File: config.mk
export PLATFORM = ihp-sg13g2
export DESIGN_NAME = mc_control_fsm
export DESIGN_NICKNAME = d
export VERILOG_FILES = /design/src/rtl/mc_control_fsm.sv
export SDC_FILE = /design/constraint.sdc
export NUM_CORES = 1
export LEC_CHECK = 0
export ABC_AREA = 0
export BUFFER_PORTS_ARGS = -buffer_cell sg13g2_buf_2
export CORE_MARGIN = 20
export CORE_UTILIZATION = 55
export DETAILED_ROUTE_END_ITERATION = 7
export GPL_ROUTABILITY_DRIVEN = 0
export GPL_TIMING_DRIVEN = 0
export PLACE_DENSITY_LB_ADDON = 0.3
export SETUP_SLACK_MARGIN = 0.05
export SLEW_MARGIN = 20
export SYNTH_ARGS = -nofsm -noshare
export SYNTH_HDL_FRONTEND = slang
export SYNTH_SLANG_ARGS = --single-unit
File: constraint.sdc
create_clock -name clk -period 1.8 [get_ports clk]
set_input_delay 0.27 -clock clk [delete_from_list [all_inputs] [get_ports clk]]
set_output_delay 0.27 -clock clk [all_outputs]
set_load 0.005 [all_outputs]
File: src/rtl/mc_control_fsm.sv
// Multi-cycle MIPS control FSM: sequences the shared memory, ALU, register file and PC, 2-5 cycles per instruction.
// Memory states stall on mem_ready and abort to FETCH with mem_err after MEM_TIMEOUT waiting cycles.
module mc_control_fsm #(
  parameter int CNT_W       = 32,
  parameter int MEM_TIMEOUT = 15
) (
  input  logic             clk,
  input  logic             rst_n,
  input  logic [5:0]       Op,
  input  logic             mem_ready,
  output logic             PCWrite,
  output logic             PCWriteCond,
  output logic             IorD,
  output logic             MemRead,
  output logic             MemWrite,
  output logic             IRWrite,
  output logic             MemToReg,
  output logic             RegDst,
  output logic             RegWrite,
  output logic             ALUSrcA,
  output logic [1:0]       ALUSrcB,
  output logic [2:0]       ALUOp,
  output logic [1:0]       PCSource,
  output logic [3:0]       state,
  output logic             illegal_op,
  output logic             mem_err,
  output logic [CNT_W-1:0] instret
);

  typedef enum logic [3:0] {
    FETCH  = 4'd0,
    DECODE = 4'd1,
    MEMADR = 4'd2,
    MEMRD  = 4'd3,
    MEMWB  = 4'd4,
    MEMWR  = 4'd5,
    EXEC   = 4'd6,
    RWB    = 4'd7,
    BRANCH = 4'd8,
    JUMP   = 4'd9,
    IEXEC  = 4'd10,
    IWB    = 4'd11
  } stateT;

  typedef struct packed {
    logic       pcWrite;
    logic       pcWriteCond;
    logic       iorD;
    logic       memRead;
    logic       memWrite;
    logic       irWrite;
    logic       memToReg;
    logic       regDst;
    logic       regWrite;
    logic       aluSrcA;
    logic [1:0] aluSrcB;
    logic [2:0] aluOp;
    logic [1:0] pcSource;
  } ctrlT;

  localparam logic [5:0] OP_RTYPE = 6'b000000;
  localparam logic [5:0] OP_LW    = 6'b100011;
  localparam logic [5:0] OP_SW    = 6'b101011;
  localparam logic [5:0] OP_BEQ   = 6'b000100;
  localparam logic [5:0] OP_J     = 6'b000010;
  localparam logic [5:0] OP_ADDI  = 6'b001000;
  localparam logic [5:0] OP_ANDI  = 6'b001100;

  localparam int WAIT_W = (MEM_TIMEOUT > 1) ? $clog2(MEM_TIMEOUT) : 1;
  // Timeout fires on the MEM_TIMEOUT-th waiting cycle, when the counter still shows one less.
  localparam logic [WAIT_W-1:0] TO_LAST = WAIT_W'((MEM_TIMEOUT > 0) ? MEM_TIMEOUT - 1 : 0);

  stateT             stateQ;
  stateT             stateD;
  ctrlT              ctrl;
  logic [WAIT_W-1:0] waitCnt;
  logic              memState;
  logic              timeoutHit;
  logic              memErrD;
  logic              illegalD;
  logic              retire;

  assign timeoutHit = (MEM_TIMEOUT != 0) && !mem_ready && (waitCnt == TO_LAST);

  always_comb begin
    stateD   = stateQ;
    ctrl     = '0;
    memState = 1'b0;
    memErrD  = 1'b0;
    illegalD = 1'b0;
    retire   = 1'b0;
    case (stateQ)
      FETCH: begin
        memState      = 1'b1;
        ctrl.memRead  = 1'b1;
        ctrl.aluSrcB  = 2'b01;
        if (mem_ready) begin
          ctrl.irWrite = 1'b1;
          ctrl.pcWrite = 1'b1;
          stateD       = DECODE;
        end else if (timeoutHit) begin
          memErrD = 1'b1;
          stateD  = FETCH;
        end
      end
      DECODE: begin
        ctrl.aluSrcB = 2'b11;
        case (Op)
          OP_RTYPE:         stateD = EXEC;
          OP_LW, OP_SW:     stateD = MEMADR;
          OP_BEQ:           stateD = BRANCH;
          OP_J:             stateD = JUMP;
          OP_ADDI, OP_ANDI: stateD = IEXEC;
          default: begin
            illegalD = 1'b1;
            stateD   = FETCH;
          end
        endcase
      end
      MEMADR: begin
        ctrl.aluSrcA = 1'b1;
        ctrl.aluSrcB = 2'b10;
        stateD       = (Op == OP_LW) ? MEMRD : MEMWR;
      end
      MEMRD: begin
        memState     = 1'b1;
        ctrl.memRead = 1'b1;
        ctrl.iorD    = 1'b1;
        if (mem_ready) begin
          stateD = MEMWB;
        end else if (timeoutHit) begin
          memErrD = 1'b1;
          stateD  = FETCH;
        end
      end
      MEMWB: begin
        ctrl.regWrite = 1'b1;
        ctrl.memToReg = 1'b1;
        retire        = 1'b1;
        stateD        = FETCH;
      end
      MEMWR: begin
        memState      = 1'b1;
        ctrl.memWrite = 1'b1;
        ctrl.iorD     = 1'b1;
        if (mem_ready) begin
          retire = 1'b1;
          stateD = FETCH;
        end else if (timeoutHit) begin
          memErrD = 1'b1;
          stateD  = FETCH;
        end
      end
      EXEC: begin
        ctrl.aluSrcA = 1'b1;
        ctrl.aluOp   = 3'b001;
        stateD       = RWB;
      end
      RWB: begin
        ctrl.regWrite = 1'b1;
        ctrl.regDst   = 1'b1;
        retire        = 1'b1;
        stateD        = FETCH;
      end
      BRANCH: begin
        ctrl.aluSrcA     = 1'b1;
        ctrl.aluOp       = 3'b010;
        ctrl.pcWriteCond = 1'b1;
        ctrl.pcSource    = 2'b01;
        retire           = 1'b1;
        stateD           = FETCH;
      end
      JUMP: begin
        ctrl.pcWrite  = 1'b1;
        ctrl.pcSource = 2'b10;
        retire        = 1'b1;
        stateD        = FETCH;
      end
      IEXEC: begin
        ctrl.aluSrcA = 1'b1;
        ctrl.aluSrcB = 2'b10;
        ctrl.aluOp   = (Op == OP_ANDI) ? 3'b011 : 3'b000;
        stateD       = IWB;
      end
      IWB: begin
        ctrl.regWrite = 1'b1;
        retire        = 1'b1;
        stateD        = FETCH;
      end
      default: stateD = FETCH;
    endcase
  end

  always_ff @(posedge clk or negedge rst_n) begin
    if (!rst_n) begin
      stateQ <= FETCH;
    end else begin
      stateQ <= stateD;
    end
  end

  // Any cycle that is not a stalled memory wait restarts the count, so each memory state entry starts at zero.
  always_ff @(posedge clk or negedge rst_n) begin
    if (!rst_n) begin
      waitCnt <= '0;
    end else if (memState && !mem_ready && !memErrD) begin
      waitCnt <= waitCnt + WAIT_W'(1);
    end else begin
      waitCnt <= '0;
    end
  end

  always_ff @(posedge clk or negedge rst_n) begin
    if (!rst_n) begin
      instret <= '0;
    end else if (retire) begin
      instret <= instret + CNT_W'(1);
    end
  end

  assign PCWrite     = ctrl.pcWrite;
  assign PCWriteCond = ctrl.pcWriteCond;
  assign IorD        = ctrl.iorD;
  assign MemRead     = ctrl.memRead;
  assign MemWrite    = ctrl.memWrite;
  assign IRWrite     = ctrl.irWrite;
  assign MemToReg    = ctrl.memToReg;
  assign RegDst      = ctrl.regDst;
  assign RegWrite    = ctrl.regWrite;
  assign ALUSrcA     = ctrl.aluSrcA;
  assign ALUSrcB     = ctrl.aluSrcB;
  assign ALUOp       = ctrl.aluOp;
  assign PCSource    = ctrl.pcSource;
  assign state       = stateQ;
  assign illegal_op  = illegalD;
  assign mem_err     = memErrD;

endmodule

File: ihp-sg13g2_excerpts/config.mk
# Excerpt of ihp-sg13g2/config.mk
# The design's config.mk overrides what is set with ?=.
export DONT_USE_CELLS += \
sg13g2_lgcp_1 \
sg13g2_sighold \
sg13g2_slgcp_1 \
sg13g2_dfrbp_2
export MIN_ROUTING_LAYER    ?= Metal2
export MAX_ROUTING_LAYER    ?= Metal5
File: ihp-sg13g2_excerpts/tech.lef
# Excerpt of ihp-sg13g2/lef/sg13g2_tech.lef
LAYER Metal2
  TYPE ROUTING ;
  DIRECTION VERTICAL ;
  PITCH 0.48 ;
  WIDTH 0.20 ;
END Metal2
LAYER Metal3
  TYPE ROUTING ;
  DIRECTION HORIZONTAL ;
  PITCH 0.42 ;
  WIDTH 0.20 ;
END Metal3
LAYER Metal4
  TYPE ROUTING ;
  DIRECTION VERTICAL ;
  PITCH 0.48 ;
  WIDTH 0.20 ;
END Metal4
LAYER Metal5
  TYPE ROUTING ;
  DIRECTION HORIZONTAL ;
  PITCH 0.42 ;
  WIDTH 0.20 ;
END Metal5
# Excerpt of ihp-sg13g2/lef/sg13g2_stdcell.lef
SITE CoreSite
  CLASS CORE ;
  SIZE 0.48 BY 3.78 ;
END CoreSite
File: ihp-sg13g2_excerpts/setRC.tcl
# Excerpt of ihp-sg13g2/setRC.tcl
# kohm/um and pF/um, for estimates until the routed wires are extracted.
set_layer_rc -layer Metal2 -resistance 2.53519E-03 -capacitance 1.69121E-04
set_layer_rc -layer Metal3 -resistance 1.54329E-03 -capacitance 1.82832E-04
set_layer_rc -layer Metal4 -resistance 6.31424E-04 -capacitance 1.66454E-04
set_layer_rc -layer Metal5 -resistance 6.84051E-04 -capacitance 8.57431E-05
set_wire_rc -signal -resistance 2.07259E-03 -capacitance 1.73072E-04
set_wire_rc -clock -resistance 2.48603E-03 -capacitance 1.44812E-04
File: ihp-sg13g2_excerpts/cells.lib
/* Excerpt of the cell library that the flow read, with its values unchanged. Cells: for some kinds
   of gate, the type with the most total area after synthesis of run 1. It also covers part of the
   worst setup path after layout of run 1. Delay tables are given for some arcs of that path.
   Further tables are examples, with their first few index points only. Everything else is left out.
   */
/* ihp-sg13g2/lib/sg13g2_stdcell_typ_1p20V_25C.lib */
library (sg13g2_stdcell_typ_1p20V_25C) {
  delay_model : table_lookup;
  capacitive_load_unit (1,pf);
  leakage_power_unit : "1pW";
  time_unit : "1ns";
  voltage_unit : "1V";
  nom_temperature : 25;
  nom_voltage : 1.2;
  operating_conditions (sg13g2_stdcell_typ_1p20V_25C) {
    process : 1;
    temperature : 25;
    voltage : 1.2;
  }
  power_lut_template (POWER_7x7ds1) {
    variable_1 : input_transition_time;
    variable_2 : total_output_net_capacitance;
  }
  lu_table_template (TIMING_DELAY_7x7ds1) {
    variable_1 : input_net_transition;
    variable_2 : total_output_net_capacitance;
  }
  power_lut_template (passive_POWER_7x1ds1) {
    variable_1 : input_transition_time;
  }
  cell (sg13g2_buf_2) {
    area : 9.072;
    pin (X) {
      direction : "output";
      function : "A";
      timing () {
        related_pin : "A";
        timing_sense : positive_unate;
        timing_type : combinational;
        cell_rise (TIMING_DELAY_7x7ds1) {
          index_1 ("0.0186, 0.0966, 0.174, 0.3294, 0.6408, 1.263, 2.5074");
          index_2 ("0.001, 0.0468, 0.078, 0.1296, 0.216, 0.36, 0.6");
          values ( \
            "0.0560683, 0.126202, 0.169967, 0.241918, 0.362315, 0.562233, 0.895548", \
            "0.0935084, 0.164723, 0.20844, 0.280341, 0.400506, 0.601202, 0.934418", \
            "0.117733, 0.190429, 0.234213, 0.306203, 0.42641, 0.626761, 0.960431", \
            "0.152792, 0.229717, 0.272788, 0.344359, 0.46425, 0.664215, 0.997503", \
            "0.200937, 0.287749, 0.330368, 0.401223, 0.520785, 0.719891, 1.05289", \
            "0.26609, 0.368462, 0.411913, 0.48229, 0.601108, 0.800279, 1.13212", \
            "0.354724, 0.48041, 0.528316, 0.600564, 0.719995, 0.917843, 1.24889" \
          );
        }
      }
    }
    pin (A) {
      direction : "input";
      capacitance : 0.00261926;
      rise_capacitance : 0.002663;
      fall_capacitance : 0.00257552;
    }
  }
  cell (sg13g2_dfrbpq_1) {
    area : 48.9888;
    cell_leakage_power : 510.516;
    pin (Q) {
      direction : "output";
      function : "IQ";
    }
    pin (CLK) {
      direction : "input";
      capacitance : 0.00276968;
      rise_capacitance : 0.00296935;
      fall_capacitance : 0.00253673;
      internal_power () {
        rise_power (passive_POWER_7x1ds1) {
          index_1 ("0.0186, 0.0966, 0.174");
          values ( \
            "0.0110468, 0.0106605, 0.0106869" \
          );
        }
      }
    }
    pin (D) {
      direction : "input";
      capacitance : 0.00141962;
      rise_capacitance : 0.00140953;
      fall_capacitance : 0.00142972;
    }
    pin (RESET_B) {
      direction : "input";
      capacitance : 0.00508666;
      rise_capacitance : 0.00509659;
      fall_capacitance : 0.00507838;
    }
    ff (IQ,IQN) {
      clear : "RESET_B'";
      clocked_on : "CLK";
      next_state : "D";
    }
  }
  cell (sg13g2_nand2_1) {
    area : 7.2576;
    cell_leakage_power : 81.2456;
    pin (Y) {
      direction : "output";
      function : "!(A*B)";
    }
    pin (A) {
      direction : "input";
      capacitance : 0.00288593;
      rise_capacitance : 0.00292764;
      fall_capacitance : 0.00284422;
    }
    pin (B) {
      direction : "input";
      capacitance : 0.00297812;
      rise_capacitance : 0.00309603;
      fall_capacitance : 0.0028602;
    }
  }
  cell (sg13g2_nand2b_2) {
    area : 14.5152;
    pin (Y) {
      direction : "output";
      function : "!(!A_N*B)";
      timing () {
        related_pin : "B";
        timing_sense : negative_unate;
        timing_type : combinational;
        cell_fall (TIMING_DELAY_7x7ds1) {
          index_1 ("0.0186, 0.0966, 0.174, 0.3294, 0.6408, 1.263, 2.5074");
          index_2 ("0.001, 0.0468, 0.078, 0.1296, 0.216, 0.36, 0.6");
          values ( \
            "0.0274965, 0.129096, 0.195818, 0.305778, 0.489816, 0.795967, 1.30659", \
            "0.0485484, 0.170376, 0.237851, 0.348011, 0.532262, 0.838785, 1.34963", \
            "0.0602434, 0.206255, 0.277839, 0.389677, 0.573805, 0.880281, 1.39175", \
            "0.0761152, 0.262702, 0.346226, 0.467526, 0.655995, 0.963397, 1.47363", \
            "0.099079, 0.347005, 0.453088, 0.598841, 0.810331, 1.13004, 1.64208", \
            "0.131598, 0.468002, 0.607383, 0.796731, 1.05601, 1.42521, 1.97253", \
            "0.178514, 0.631787, 0.824381, 1.07649, 1.41881, 1.88333, 2.53376" \
          );
        }
      }
    }
    pin (A_N) {
      direction : "input";
      capacitance : 0.00219968;
      rise_capacitance : 0.00223209;
      fall_capacitance : 0.00216728;
    }
    pin (B) {
      direction : "input";
      capacitance : 0.00561566;
      rise_capacitance : 0.00570838;
      fall_capacitance : 0.00552294;
    }
  }
  cell (sg13g2_nor2_1) {
    area : 7.2576;
    cell_leakage_power : 82.9235;
    pin (Y) {
      direction : "output";
      function : "!(A+B)";
    }
    pin (A) {
      direction : "input";
      capacitance : 0.00304068;
      rise_capacitance : 0.00301218;
      fall_capacitance : 0.00306918;
    }
    pin (B) {
      direction : "input";
      capacitance : 0.00291906;
      rise_capacitance : 0.00299277;
      fall_capacitance : 0.00284534;
    }
  }
  cell (sg13g2_xnor2_1) {
    area : 14.5152;
    cell_leakage_power : 194.767;
    pin (Y) {
      direction : "output";
      function : "!(A^B)";
      internal_power () {
        related_pin : "B";
        rise_power (POWER_7x7ds1) {
          index_1 ("0.0186, 0.0966, 0.174");
          index_2 ("0.001, 0.0234, 0.039");
          values ( \
            "0.00795466, 0.0079216, 0.00774113", \
            "0.00761747, 0.00777512, 0.00773681", \
            "0.00762305, 0.00778906, 0.00773407" \
          );
        }
      }
    }
    pin (A) {
      direction : "input";
      capacitance : 0.00562179;
      rise_capacitance : 0.00565498;
      fall_capacitance : 0.0055886;
    }
    pin (B) {
      direction : "input";
      capacitance : 0.00508831;
      rise_capacitance : 0.00510961;
      fall_capacitance : 0.00506701;
    }
  }
}
After elaboration in Yosys (flattened, before gate mapping)
Cells that the tools add are included.
{"block": "totals", "reg_bits": 40, "latch_bits": 0, "mem_bits_rw": 0, "rom_bits": 0, "inputBits": 9, "out_inout_bits": 55, "wordCells": 70, "memories": 0}
{"block": "classes", "n_addsub": 2, "multipliers": 0, "div_mod_pow": 0, "n_lt_le_gt_ge": 0, "n_eq_ne": 18, "n_shift": 0, "n_mux": 30, "n_bitwise": 0, "reduce_logical": 17}
{"operator": "adder 32 x 1 -> 32 bit, second input constant", "n": 1}
{"operator": "one-hot mux 4 bit (7 select lines)", "n": 1}
{"operator": "== test 4 bit, second input constant", "n": 5}
{"operator": "2-to-1 mux 4 bit", "n": 5}
{"operator": "one-hot mux 4 bit (5 select lines)", "n": 1}
{"operator": "== test 4 x 3 -> 1 bit, second input constant", "n": 4}
{"operator": "2-to-1 mux 1 bit", "n": 16}
{"operator": "== test 6 x 4 -> 1 bit, second input constant", "n": 2}
{"operator": "== test 6 bit, second input constant", "n": 2}
{"operator": "one-hot mux 2 bit (3 select lines)", "n": 2}
{"operator": "OR reduction 2 bit", "n": 5}
{"operator": "== test 4 x 2 -> 1 bit, second input constant", "n": 2}
{"operator": "OR reduction 7 bit", "n": 1}
{"operator": "== test 6 x 2 -> 1 bit, second input constant", "n": 1}
{"operator": "== test 6 x 3 -> 1 bit, second input constant", "n": 1}
{"operator": "zero test 6 bit", "n": 1}
{"operator": "OR reduction 3 bit", "n": 2}
{"operator": "OR reduction 5 bit", "n": 1}
{"operator": "adder 4 x 1 -> 4 bit, second input constant", "n": 1}
{"operator": "== test 4 x 1 -> 1 bit, second input constant", "n": 1}
{"operator": "zero test 4 bit", "n": 1}
{"operator": "one-hot mux 1 bit (2 select lines)", "n": 2}
{"operator": "one-hot mux 2 bit (2 select lines)", "n": 1}
{"operator": "OR reduction 4 bit", "n": 1}
{"operator": "4 further kinds", "n": 7}

Depth between registers and ports, before layout
Gate-level depths: netlist of run 1.
{"block": "logic_depth", "ltp_word": 8, "depth_mapped": 7, "mapped_depth_nobuf": 5}

Worst setup path after synthesis of run 1
No wires, ideal clock.
{"block": "synth_path", "path_type": "reg-to-reg", "startpoint": "register instret[12]", "endpoint": "register instret[31]", "setup_ps": 123, "t_arrival_ps": 1116, "required_time_ps": 1677, "setup_slack_ps": 560, "path_stages_with_launch": 7, "path_buffers": 1, "period_less_slack_ps": 1240, "cell_sequence": "dfrbpq_1 -> and4_2 -> and4_2 -> nand4_1 -> buf_4 -> nor4_2 -> xor2_1"}
{"block": "synth_via", "elab_chain_cells": 1}
{"element": "start, declared", "line": "27", "rtl": "output logic [CNT_W-1:0] instret"}
{"element": "start signal, assigned", "line": "217", "rtl": "instret <= instret + CNT_W'(1);"}
{"element": "adder 32 x 1 -> 32 bit", "line": "217"}
No other way between the ends.
A chain may end at the register's enable or synchronous reset.

Worst setup path after layout of run 1
{"block": "layout_path", "startpoint": "register stateQ[3] (netlist: state[3])", "endpoint": "output port ALUOp[0]"}
{"block": "layout_via", "elab_chain_cells": 2, "elab_cells_between_ends": 4, "cone_classes": "3 x eq/ne; 1 x mux"}
{"element": "start, declared", "line": "73", "rtl": "stateT stateQ;"}
{"element": "start signal, assigned", "line": "198", "rtl": "stateQ <= stateD;"}
{"element": "== test 4 bit / == test 4 x 3 -> 1 bit (equally long branches)", "line": "92", "rtl": "case (stateQ)"}
{"element": "one-hot mux 2 bit (3 select lines) (*)", "line": "92"}
{"element": "end, declared", "line": "22", "rtl": "output logic [2:0] ALUOp,"}
Every way passes the cells marked *; elsewhere a longest branch is shown, timed or not.

Use of the excerpt's cells after synthesis of run 1
{"cell_type": "dfrbpq_1", "n": 40, "area_um2": 1959.6}
{"cell_type": "xnor2_1", "n": 28, "area_um2": 406.4}
{"cell_type": "nand2_1", "n": 19, "area_um2": 137.9}
{"cell_type": "nor2_1", "n": 17, "area_um2": 123.4}
{"cell_type": "buf_2", "n": 4, "area_um2": 36.3}
{"cell_type": "other types (26)", "n": 120, "area_um2": 1255.5}
{"cell_type": "total", "n": 228, "area_um2": 3919.1}

Slew, load and delay along the final worst setup path of run 1
Loads are pin plus wire capacitance. Wire resistance can move a delay away from a plain table lookup.
{"block": "layout_path_start", "path_type": "reg-to-output", "launch_clk_at_ns": 0.2209}
{"cell_type": "dfrbpq_1", "arc": "CLK -> Q", "edge_in_out": "rise -> rise", "input_wire_delay_ns": 0.0000, "input_slew_ns": 0.0396, "fanout": 6, "load_cap_pF": 0.0239, "arc_delay_ns": 0.2332, "out_arrival_ns": 0.4541}
{"cell_type": "buf_1", "arc": "A -> X", "edge_in_out": "rise -> rise", "input_wire_delay_ns": 0.0001, "input_slew_ns": 0.1031, "fanout": 3, "load_cap_pF": 0.0182, "arc_delay_ns": 0.1357, "out_arrival_ns": 0.5899}
{"cell_type": "buf_1", "arc": "A -> X", "edge_in_out": "rise -> rise", "input_wire_delay_ns": 0.0001, "input_slew_ns": 0.0828, "fanout": 8, "load_cap_pF": 0.0421, "arc_delay_ns": 0.1953, "out_arrival_ns": 0.7853}
{"cell_type": "nand2b_2", "arc": "B -> Y", "edge_in_out": "rise -> fall", "input_wire_delay_ns": 0.0005, "input_slew_ns": 0.1766, "fanout": 7, "load_cap_pF": 0.0341, "arc_delay_ns": 0.1661, "out_arrival_ns": 0.9519}
{"cell_type": "o21ai_1", "arc": "A1 -> Y", "edge_in_out": "fall -> rise", "input_wire_delay_ns": 0.0002, "input_slew_ns": 0.1398, "fanout": 1, "load_cap_pF": 0.0027, "arc_delay_ns": 0.1185, "out_arrival_ns": 1.0706}
{"cell_type": "nor2b_1", "arc": "B_N -> Y", "edge_in_out": "rise -> rise", "input_wire_delay_ns": 0.0000, "input_slew_ns": 0.0780, "fanout": 1, "load_cap_pF": 0.0037, "arc_delay_ns": 0.1133, "out_arrival_ns": 1.1839}
{"cell_type": "buf_2", "arc": "A -> X", "edge_in_out": "rise -> rise", "input_wire_delay_ns": 0.0000, "input_slew_ns": 0.0644, "fanout": 1, "load_cap_pF": 0.0074, "arc_delay_ns": 0.0878, "out_arrival_ns": 1.2718}
{"block": "layout_path_end", "t_arrival_ns": 1.2719, "required_time_ns": 1.5300, "setup_slack_ns": 0.2581}

==> qor.yml, run 1 <==
run_status:
  status: "finished, final reports clean"
clocking:
  path_clk_slew_ps: 40
  cts_tree: "done"
  cts_max_level: 3
  cts_sinks: 40
  post-cts-setup-buffers: 0
  cts_buffer_depth: 2
  clock-root-buffer: "buf_4"
  clk_latency_ps: 220
  cts_buffers: 9
finish:
  n_antenna_cell: 0
  n_fill_cell: 315
  final_util_pct: 70.4
  stdcell_count: 310
  drive_above_1_share_pct: 27.4
  nets: 321
  syn_to_final_growth_pct: 19.9
timing:
  rsz0062_at_grt: "false"
  fin_skew_ps: 4.22
  fin_tns_setup_ps: 0
  max-slew-margin-rel_pct: 89.2
  setup_slack_ps: 258
  drv_slew: 0
  hold_viol: 0
  hold_ws_ps: 275
  max_freq_ghz: 0.649
  period_minus_slack_ps: 1540
  drv_fanout: 0
  worst_pin_slew_ps: 270
  setup_viol: 0
  period_share_pct: 85.7
critical_path:
  path_class: "reg2out"
  critPathArrivalTime_ps: 1270
  cp-end-kind: "output pin"
  start_kind: "register"
  crit_fanout: 8
  required_ps: 1530
placed_design:
  dpl.cell_count: 301
  dp_slack_ps: 441
  io_buffers: 62
  dp_hpwl_um: 5790
drt:
  vias: 1743
  first_pass_iters: 4
  drc: 0
  antenna_left: 0
  drt_iter0_drc: 45
  metal2Wirelength_um: 4110
  post_drt_wl_per_cell_um: 23.0
  viasPerCell: 5.62
  routed_wl_um: 7120
  wl_metal3_um: 2970
  wl_metal4_um: 37
die:
  start_util_pct: 58.8
  dieArea_um2: 15500
  num_rows: 21
  die_height_um: 124
  ios: 64
  tap_cells: 0
  die_w_um: 124
  coreArea_um2: 6670
yosys:
  synth_top_area_cell: "dfrbpq_1"
  yosys.area_share.xor_xnor_pct: 13.7
  synth_most_common_cell: "dfrbpq_1"
  synth_warnings: 1
  synth_top_cells_by_count: "dfrbpq_1 (40), xnor2_1 (28), nand2_1 (19), nor2_1 (17)"
  syn_area_um2: 3920
  synth_compound_area_share_pct: 4.68
  synth_comb_area_leader: "simple AND/OR/NAND/NOR gates"
  synth-main-ff-cell: "dfrbpq_1"
  synth.avg_cell_area_um2: 17.2
  synthesis.nets: 237
  ys_seq_elements: 40
  yosys.area.top_type_share_pct: 50.0
  synthMuxAreaShare_pct: 0.463
  yosys.area_share.simple_pct: 27.5
  syn_inst: 228
  synth.distinct_cells: 31
  yosysSeqAreaShare_pct: 50.0
  synth.area.top_cells: "dfrbpq_1 (50%), xnor2_1 (10%), nand2_1 (3.5%), xor2_1 (3.3%), nor2_1 (3.1%)"
hold_path:
  hold_class: "reg2reg"
pwr:
  p_per_area_nw_per_um2: 472
  p_leak_nw: 150
  irDropWorstVdd_v: 0.00632
grt:
  grt_usage_pct: 6.56
  antenna_found_initial: 0
  grt.overflow.total: 0
  grt_pass1_wl_um: 11500
  grt_pass1_vias: 1837
  grt_start_max_net_pins: 9
flow_run:
  cap_violations: 0
placed cells by master, fill, tap and decap left out, drive strengths merged:
cell type	Yosys	final
buf	11	93
dfrbpq	40	40
xnor2	28	28
nand2	19	19
nor2	17	17
nor3	14	14
nand3	12	12
nand2b	12	12
nand4	11	11
a21oi	10	10
xor2	9	9
inv	8	8
o21ai	6	6
nor4	5	5
and3	4	4
and2	4	4
and4	4	4
nor2b	3	3
or2	3	3
nand3b	2	2
or3	1	1
mux2	1	1
a22oi	1	1
a21o	1	1
a221oi	1	1
tielo	1	1
kinds of logic (layout without fill, tap and decap cells):
kind of cell | Yosys count | count (layout)
and+or+nand+nor | 111 | 111
DFF | 40 | 40
buffers and inverters | 19 | 101
other | 1 | 1
xor gates and xnor gates | 37 | 37
AOI/OAI and AO/OA | 19 | 19
muxes | 1 | 1
sequential cells by signal, summed over array words and instances, names as in the netlist:
name	cells
instret	32
state	4
waitCnt	4
final timing paths:
| check | startpoint | end | slack [ps] | depth (start not counted) |
|---|---|---|---|---|
| worst min-delay path | instret[31] | instret[31] | 270 | 1 |
| worst max-delay path | state[3] | ALUOp[0] | 260 | 6 |
| worst min register to register | instret[31] | instret[31] | 270 | 1 |
| worst max register to register | instret[12] | instret[31] | 460 | 6 |
| max in group asynchronous | rst_n | state[2] | 1070 | 3 |
| min in group asynchronous | rst_n | instret[28] | 390 | 2 |
area by class of cell:
type                    count  area [µm²]  share of cell area (%)
multi-input cells         168        1820                    38.7
plain buffers              11        94.3                    2.01
inverters                   8        43.5                   0.927
clock buffers               9         131                    2.78
tie cells                   1        7.26                   0.154
repair buffers             73         642                    13.7
flip-flops and latches     40        1960                    41.7
worst max-delay path: stages (launching register included):
cell and delay, ps:
dfrbpq_1 230, buf_1 140, buf_1 200, nand2b_2 170, o21ai_1 120, nor2b_1 110
buf_2 90
repair_timing:
item	in CTS	in global routing
gates resized for setup	0	1
endpoints found under the setup margin	0	1
hold buffers	0	0
endpoints found under the hold margin	0	0
metal layers:
metal / global-route usage, % / share of wire (%)
Metal4: 0 / 0.52
Metal5: 0 / 0
Metal2: 17.1 / 58
Metal3: 10.0 / 42
metrics by stage:
stage | area, µm² | power, W
floorplan | 3920 | 0.00165
global placement | 4480 | 0.00185
detailed placement | 4560 | 0.00186
CTS | 4690 | 0.00223
global route | 4700 | 0.00232
finish | 4700 | 0.00221
report_power, final:
group	internal, W	switching (W)
Sequential	0.00132	0.0000688
Clock	0.000183	0.000180
Combinational	0.000226	0.000238
Total	0.00173	0.000486
No activity file was read; power rests on OpenSTA's default activity.
==> run 2: changes to the inputs <==
--- a/config.mk
+++ b/config.mk
@@ -7,8 +7,10 @@
 export LEC_CHECK = 0
 export ABC_AREA = 0
 export BUFFER_PORTS_ARGS = -buffer_cell sg13g2_buf_2
-export CORE_MARGIN = 20
-export CORE_UTILIZATION = 55
+export CELL_PAD_IN_SITES_DETAIL_PLACEMENT = 0
+export CELL_PAD_IN_SITES_GLOBAL_PLACEMENT = 1
+export CORE_MARGIN = 30
+export CORE_UTILIZATION = 45
 export DETAILED_ROUTE_END_ITERATION = 7
 export GPL_ROUTABILITY_DRIVEN = 0
 export GPL_TIMING_DRIVEN = 0
==> run 2 against run 1 <==
Against the previous run: total power rose by 0.50%; via count up 0.46%; sequential cell count did not move; clock-buffer cell count unchanged; largest power group unchanged; critical path depth is the same; global-route usage decreased by 1.6 points; clock skew about the same; worst setup slack better by 18 ps; highest routed layer unchanged; combinational power hardly changed; die area increased by 52%; non-clock buffer count increased by 1.
==> qor.yml, run 2 (synthesis gave the netlist of run 1 again) <==
run_status:
  status: "finished, final reports clean"
timing:
  worst_pin_slew_ps: 300  # +30.1 ps
  period_share_pct: 84.7  # -0.99 points
  fin_skew_ps: 4.22  # +0.00228 ps
  fin_tns_setup_ps: 0  # unchanged
  setup_viol: 0  # unchanged
  max_freq_ghz: 0.656  # +1.2%
  hold_viol: 0  # unchanged
  setup_slack_ps: 276  # +17.8 ps
  rsz0062_at_grt: "false"
  max-slew-margin-rel_pct: 88.0  # -1.2 points
  drv_slew: 0  # unchanged
  period_minus_slack_ps: 1520  # -17.8 ps
  drv_fanout: 0  # unchanged
finish:
  largest_reg_flops: 32  # unchanged
  drive_above_1_share_pct: 27.3  # -0.088 points
  top_register: "instret"
  n_antenna_cell: 0  # unchanged
  syn_to_final_growth_pct: 20.0
  final_common_cell: "buf_2"
  nets: 322  # +0.31%
  mostFrequentLayoutCells: "buf_2 (66), dfrbpq_1 (40), xnor2_1 (28), nand2_1 (19), buf_1 (18)"
placed_design:
  dp_slack_ps: 430  # -11.1 ps
  io_buffers: 62  # unchanged
  dp_hpwl_um: 6710  # +16%
flow_run:
  cap_violations: 0  # unchanged
drt:
  drc: 0  # unchanged
  drt_iter0_drc: 99  # +120%
  vias: 1751  # +0.46%
  first_pass_iters: 4  # unchanged
  viasPerCell: 5.63  # +0.14%
  routed_wl_um: 8290  # +16%
  antenna_left: 0  # unchanged
  post_drt_wl_per_cell_um: 26.7  # +16%
die:
  num_rows: 24  # +14%
  ios: 64  # unchanged
  die_height_um: 153  # +23%
  die_w_um: 153  # +23%
  dieArea_um2: 23500  # +52%
  tap_cells: 0  # unchanged
  start_util_pct: 46.6  # -12 points
  coreArea_um2: 8400  # +26%
hold_path:
  hold_class: "reg2reg"
critical_path:
  critPathArrivalTime_ps: 1250  # -20 ps
  crit_fanout: 8  # unchanged
  required_ps: 1530  # about the same
  start_kind: "register"
  path_class: "reg2out"
  cp-end-kind: "output pin"
grt:
  grt_pass1_vias: 1838  # +0.054%
  grt_usage_pct: 4.91  # -1.6 points
  antenna_found_initial: 0  # unchanged
  grt.overflow.total: 0  # unchanged
  grt_start_max_net_pins: 9  # unchanged
  grt_pass1_wl_um: 12800  # +11%
clocking:
  post-cts-setup-buffers: 0  # unchanged
  cts_buffer_depth: 2  # unchanged
  cts_max_level: 3  # unchanged
  path_clk_slew_ps: 40  # about the same
  cts_buffers: 9  # unchanged
  clk_latency_ps: 230  # about the same
  cts_tree: "done"
  ctsHoldBuffers: 0  # unchanged
  cts_sinks: 40  # unchanged
  clock-root-buffer: "buf_4"
  cts_resized: 0  # unchanged
pwr:
  p_per_area_nw_per_um2: 473  # +0.34%
  p_leak_nw: 250  # +67%
  irDropWorstVdd_v: 0.00432  # -32%
[run 2: cell count changes in the layout (fill, tap and decap cells not counted)]
cell | before | now
buf_1 | 17 | 18
[run 2: worst paths after layout]
check                       startpoint          end  slack, ps  depth (start not counted)
hold / removal             instret[10]  instret[10]        290                          1
hold reg to reg            instret[10]  instret[10]        290                          1
setup reg to reg           instret[12]  instret[31]        430                          6
max in group asynchronous        rst_n   instret[4]        940                          4
setup / recovery              state[3]     ALUOp[0]        280                          6
min in group asynchronous        rst_n  instret[19]        490                          3
[run 2: critical path, stage by stage (launching register included)]
cell and delay, ps:
dfrbpq_1 240, buf_1 130, buf_1 180, nand2b_2 160
o21ai_1 120, nor2b_1 110, buf_2 90
[run 2: where the power goes]
group	internal [W]	total, W	switching (W)
clock	0.000183	0.000369	0.000186
combinational	0.000226	0.000467	0.000241
sequential	0.00132	0.00139	0.0000697
total	0.00173	0.00223	0.000497
[run 2: stage by stage]
stage,hold slack (ps),power (W),std cells,instance area [µm²],utilization (%)
floorplan,264,0.00165,228,3920,-
global placement,266,0.00186,290,4480,53.3
detailed placement,283,0.00189,302,4570,54.4
CTS,285,0.00225,311,4700,55.9
global route,295,0.00234,311,4700,56.0
finish,291,0.00223,311,4700,56.0
[run 2: layer usage]
layer	part of all wire [%]	wire length (µm)	track usage (%)	vias to the layer above
Metal3	42	3480	7.42	6
Metal1	-	-	-	974
Metal5	0	0	0	-
Metal4	0.54	45	0	0
Metal2	58	4770	12.8	771
[run 2: final cells by class]
class | instances | area, µm²
Buffer | 11 | 94.3
Clock buffer | 9 | 131
Fill cell | 484 | 3700
Inverter | 8 | 43.5
Multi-Input combinational cell | 168 | 1820
Sequential cell | 40 | 1960
Tie cell | 1 | 7.26
Timing Repair Buffer | 74 | 650
==> run 3: changes to the inputs <==
--- a/config.mk
+++ b/config.mk
@@ -10,7 +10,7 @@
 export CELL_PAD_IN_SITES_DETAIL_PLACEMENT = 0
 export CELL_PAD_IN_SITES_GLOBAL_PLACEMENT = 1
 export CORE_MARGIN = 30
-export CORE_UTILIZATION = 45
+export CORE_UTILIZATION = 42
 export DETAILED_ROUTE_END_ITERATION = 7
 export GPL_ROUTABILITY_DRIVEN = 0
 export GPL_TIMING_DRIVEN = 0
==> constraint.sdc (replaced) <==
create_clock -name clk -period 1.41 [get_ports clk]
set_input_delay 0.2115 -clock clk [delete_from_list [all_inputs] [get_ports clk]]
set_output_delay 0.2115 -clock clk [all_outputs]
set_load 0.005 [all_outputs]
==> run 3 against run 2 <==
Against the previous run: sequential cell count unchanged; combinational power increased by 47%; design area increased by 4.6%; highest routed layer is now Metal5; largest power group unchanged; sequential power increased by 28%; clock-buffer cell count unchanged.
==> qor.yml, run 3 (synthesis gave the netlist of run 1 again) <==
hold_path:
  hp-start: "Op[0]"
  hold_class: "in2reg"
clocking:
  path_clk_slew_ps: 40  # about the same
  clk_latency_ps: 220  # about the same
  cts_tree: "done"
  cts_max_level: 3  # unchanged
  clock-root-buffer: "buf_4"
  cts_buffers: 9  # unchanged
  cts_buffer_depth: 2  # unchanged
  cts_sinks: 40  # unchanged
  ctsHoldBuffers: 0  # unchanged
pwr:
  irDropWorstVdd_v: 0.00321  # -26%
  intPower_w: 0.00227  # +31%
  p_switching_w: 0.000663  # +33%
  combPwrFrac_pct: 23.4  # +2.4 points
  p_per_area_nw_per_um2: 596  # +26%
  p_leak_nw: 285  # +14%
  power_frac_seq_pct: 60.6  # -1.8 points
  p_sw_share_pct: 22.6  # +0.29 points
  p_total_w: 0.00293  # +32%
  clkPwrFrac_pct: 16.0  # -0.6 points
timing:
  rsz0062_at_grt: "false"
  drv_slew: 0  # unchanged
  drv_fanout: 0  # unchanged
  period_minus_slack_ps: 1280
  max-slew-margin-rel_pct: 90.1  # +2.1 points
  max_freq_ghz: 0.779
  fin_tns_setup_ps: 0  # unchanged
  setup_viol: 0  # unchanged
  period_share_pct: 91.1
  hold_ws_ps: 241  # -49.2 ps
  fin_skew_ps: 2.71  # -1.51 ps
  hold_viol: 0  # unchanged
  worst_pin_slew_ps: 247  # -52.9 ps
flow_run:
  cap_violations: 0  # unchanged
drt:
  routed_wl_um: 8350  # +0.70%
  antenna_left: 0  # unchanged
  viasPerCell: 5.54  # -1.6%
  wl_metal3_um: 3540  # +1.7%
  metal2Wirelength_um: 4740  # -0.48%
  vias: 1800  # +2.8%
  top_layer_used: "Metal5"
  drt_iter0_drc: 91  # -8.1%
  drc: 0  # unchanged
  first_pass_iters: 4  # unchanged
  wl_metal4_um: 60  # +33%
  post_drt_wl_per_cell_um: 25.7  # -3.6%
finish:
  mostFrequentLayoutCells: "buf_2 (71), dfrbpq_1 (33), xnor2_1 (28), buf_1 (21), nand2_1 (19)"
  syn_to_final_growth_pct: 25.5
  largest_reg_flops: 32  # unchanged
  final_common_cell: "buf_2"
  top_register: "instret"
  drive_above_1_share_pct: 33.2  # +5.9 points
  n_antenna_cell: 0  # unchanged
  nets: 336  # +4.3%
critical_path:
  crit_cells: 7  # +1
  critPathArrivalTime_ps: 1070  # -180 ps
  rrSetupSlack_ps: 140  # -290 ps
  critPathSlowestCell: "dfrbpq_2"
  cp_num_buf_inv: 4  # +1
  reg2reg_from: "state[0]"
  cpPeakStageDelay_ps: 200  # -40 ps
  startpoint: "state[2]"
  cp-end-kind: "output pin"
  reg2regPathDepth: 7  # +1
  critical-path-top-delay-family: "buffers and inverters"
  start_kind: "register"
  reg2reg_to: "instret[18]"
  endpoint: "ALUOp[0]"
  required_ps: 1200  # -330 ps
  path_class: "reg2out"
  crit_fanout: 8  # unchanged
  path_cells: "buf_2 -> buf_4 -> nand2b_1 -> buf_4 -> o21ai_1 -> nor2b_1 -> buf_2"
die:
  dieArea_um2: 24500  # +4.3%
  num_rows: 25  # +4.2%
  die_height_um: 157  # +2.1%
  start_util_pct: 43.2  # -3.4 points
  ios: 64  # unchanged
  tap_cells: 0  # unchanged
  coreArea_um2: 9070  # +7.9%
  die_w_um: 157  # +2.1%
grt:
  antenna_found_initial: 0  # unchanged
  grt_start_max_net_pins: 9  # unchanged
  grt.overflow.total: 0  # unchanged
  grt_pass1_vias: 1864  # +1.4%
  grt_pass1_wl_um: 12500  # -1.9%
  grt_usage_pct: 4.64  # -0.27 points
placed_design:
  dp_hpwl_um: 6730  # +0.42%
  io_buffers: 62  # unchanged
run_status:
  status: "finished, final reports clean"
-- run 3: per-layer routing --
layer	global-route usage, %	up-vias
Metal5	0	-
Metal4	0	2
Metal3	7.22	11
Metal2	11.8	781
Metal1	-	1006
-- run 3: worst reg2reg max path: cells and delay by family (launching register included) --
kind / cells / stage delay (ps)
buf+inv: 3 / 380
simple gates: 2 / 280
flops: 1 / 210
compound gates: 1 / 180
xor+xnor: 1 / 120
-- run 3: what timing repair did --
item	4_1_cts	5_1_grt
pin swaps	1	4
hold endpoints to repair	0	0
endpoints found under the setup margin	17	32
resized for setup	12	14
setup buffers	6	9
-- run 3: worst min path at each step --
stage | cells after the start | slack [ps] | to
3_5_place_dp | 1 | 270 | instret[31]
2_1_floorplan | 1 | 260 | instret[31]
6_report | 4 | 240 | state[3]
5_1_grt | 4 | 240 | state[3]
4_1_cts | 4 | 220 | state[3]
3_3_place_gp | 1 | 270 | instret[31]
-- run 3: area by class of cell --
cell class,instances,area (µm²)
tie,1,7.26
sequential,40,1970
fill,524,4150
multi-input combinational,168,1850
timing repair buffer,88,802
buffer,11,114
inverter,8,43.5
clock buffer,9,131
-- run 3: through the flow --
stage | instances | worst slack (ps) | area [µm²] | utilization (%)
after global placement | 290 | 58.2 | 4480 | 49.4
after floorplan | 228 | 170 | 3920 | -
after global routing | 325 | 44.2 | 4920 | 54.2
after detailed placement | 301 | -2.43 | 4560 | 50.3
final | 325 | 126 | 4920 | 54.2
after CTS | 316 | 47.3 | 4780 | 52.7
-- run 3: power groups by stage --
stage / logic (W) / registers [W] / clock network (W)
finish: 0.000686 / 0.00178 / 0.000469
global route: 0.000765 / 0.00179 / 0.000527
CTS: 0.000641 / 0.00178 / 0.000489
detailed placement: 0.000616 / 0.00179 / 0
global placement: 0.000593 / 0.00179 / 0
floorplan: 0.000327 / 0.00177 / 0
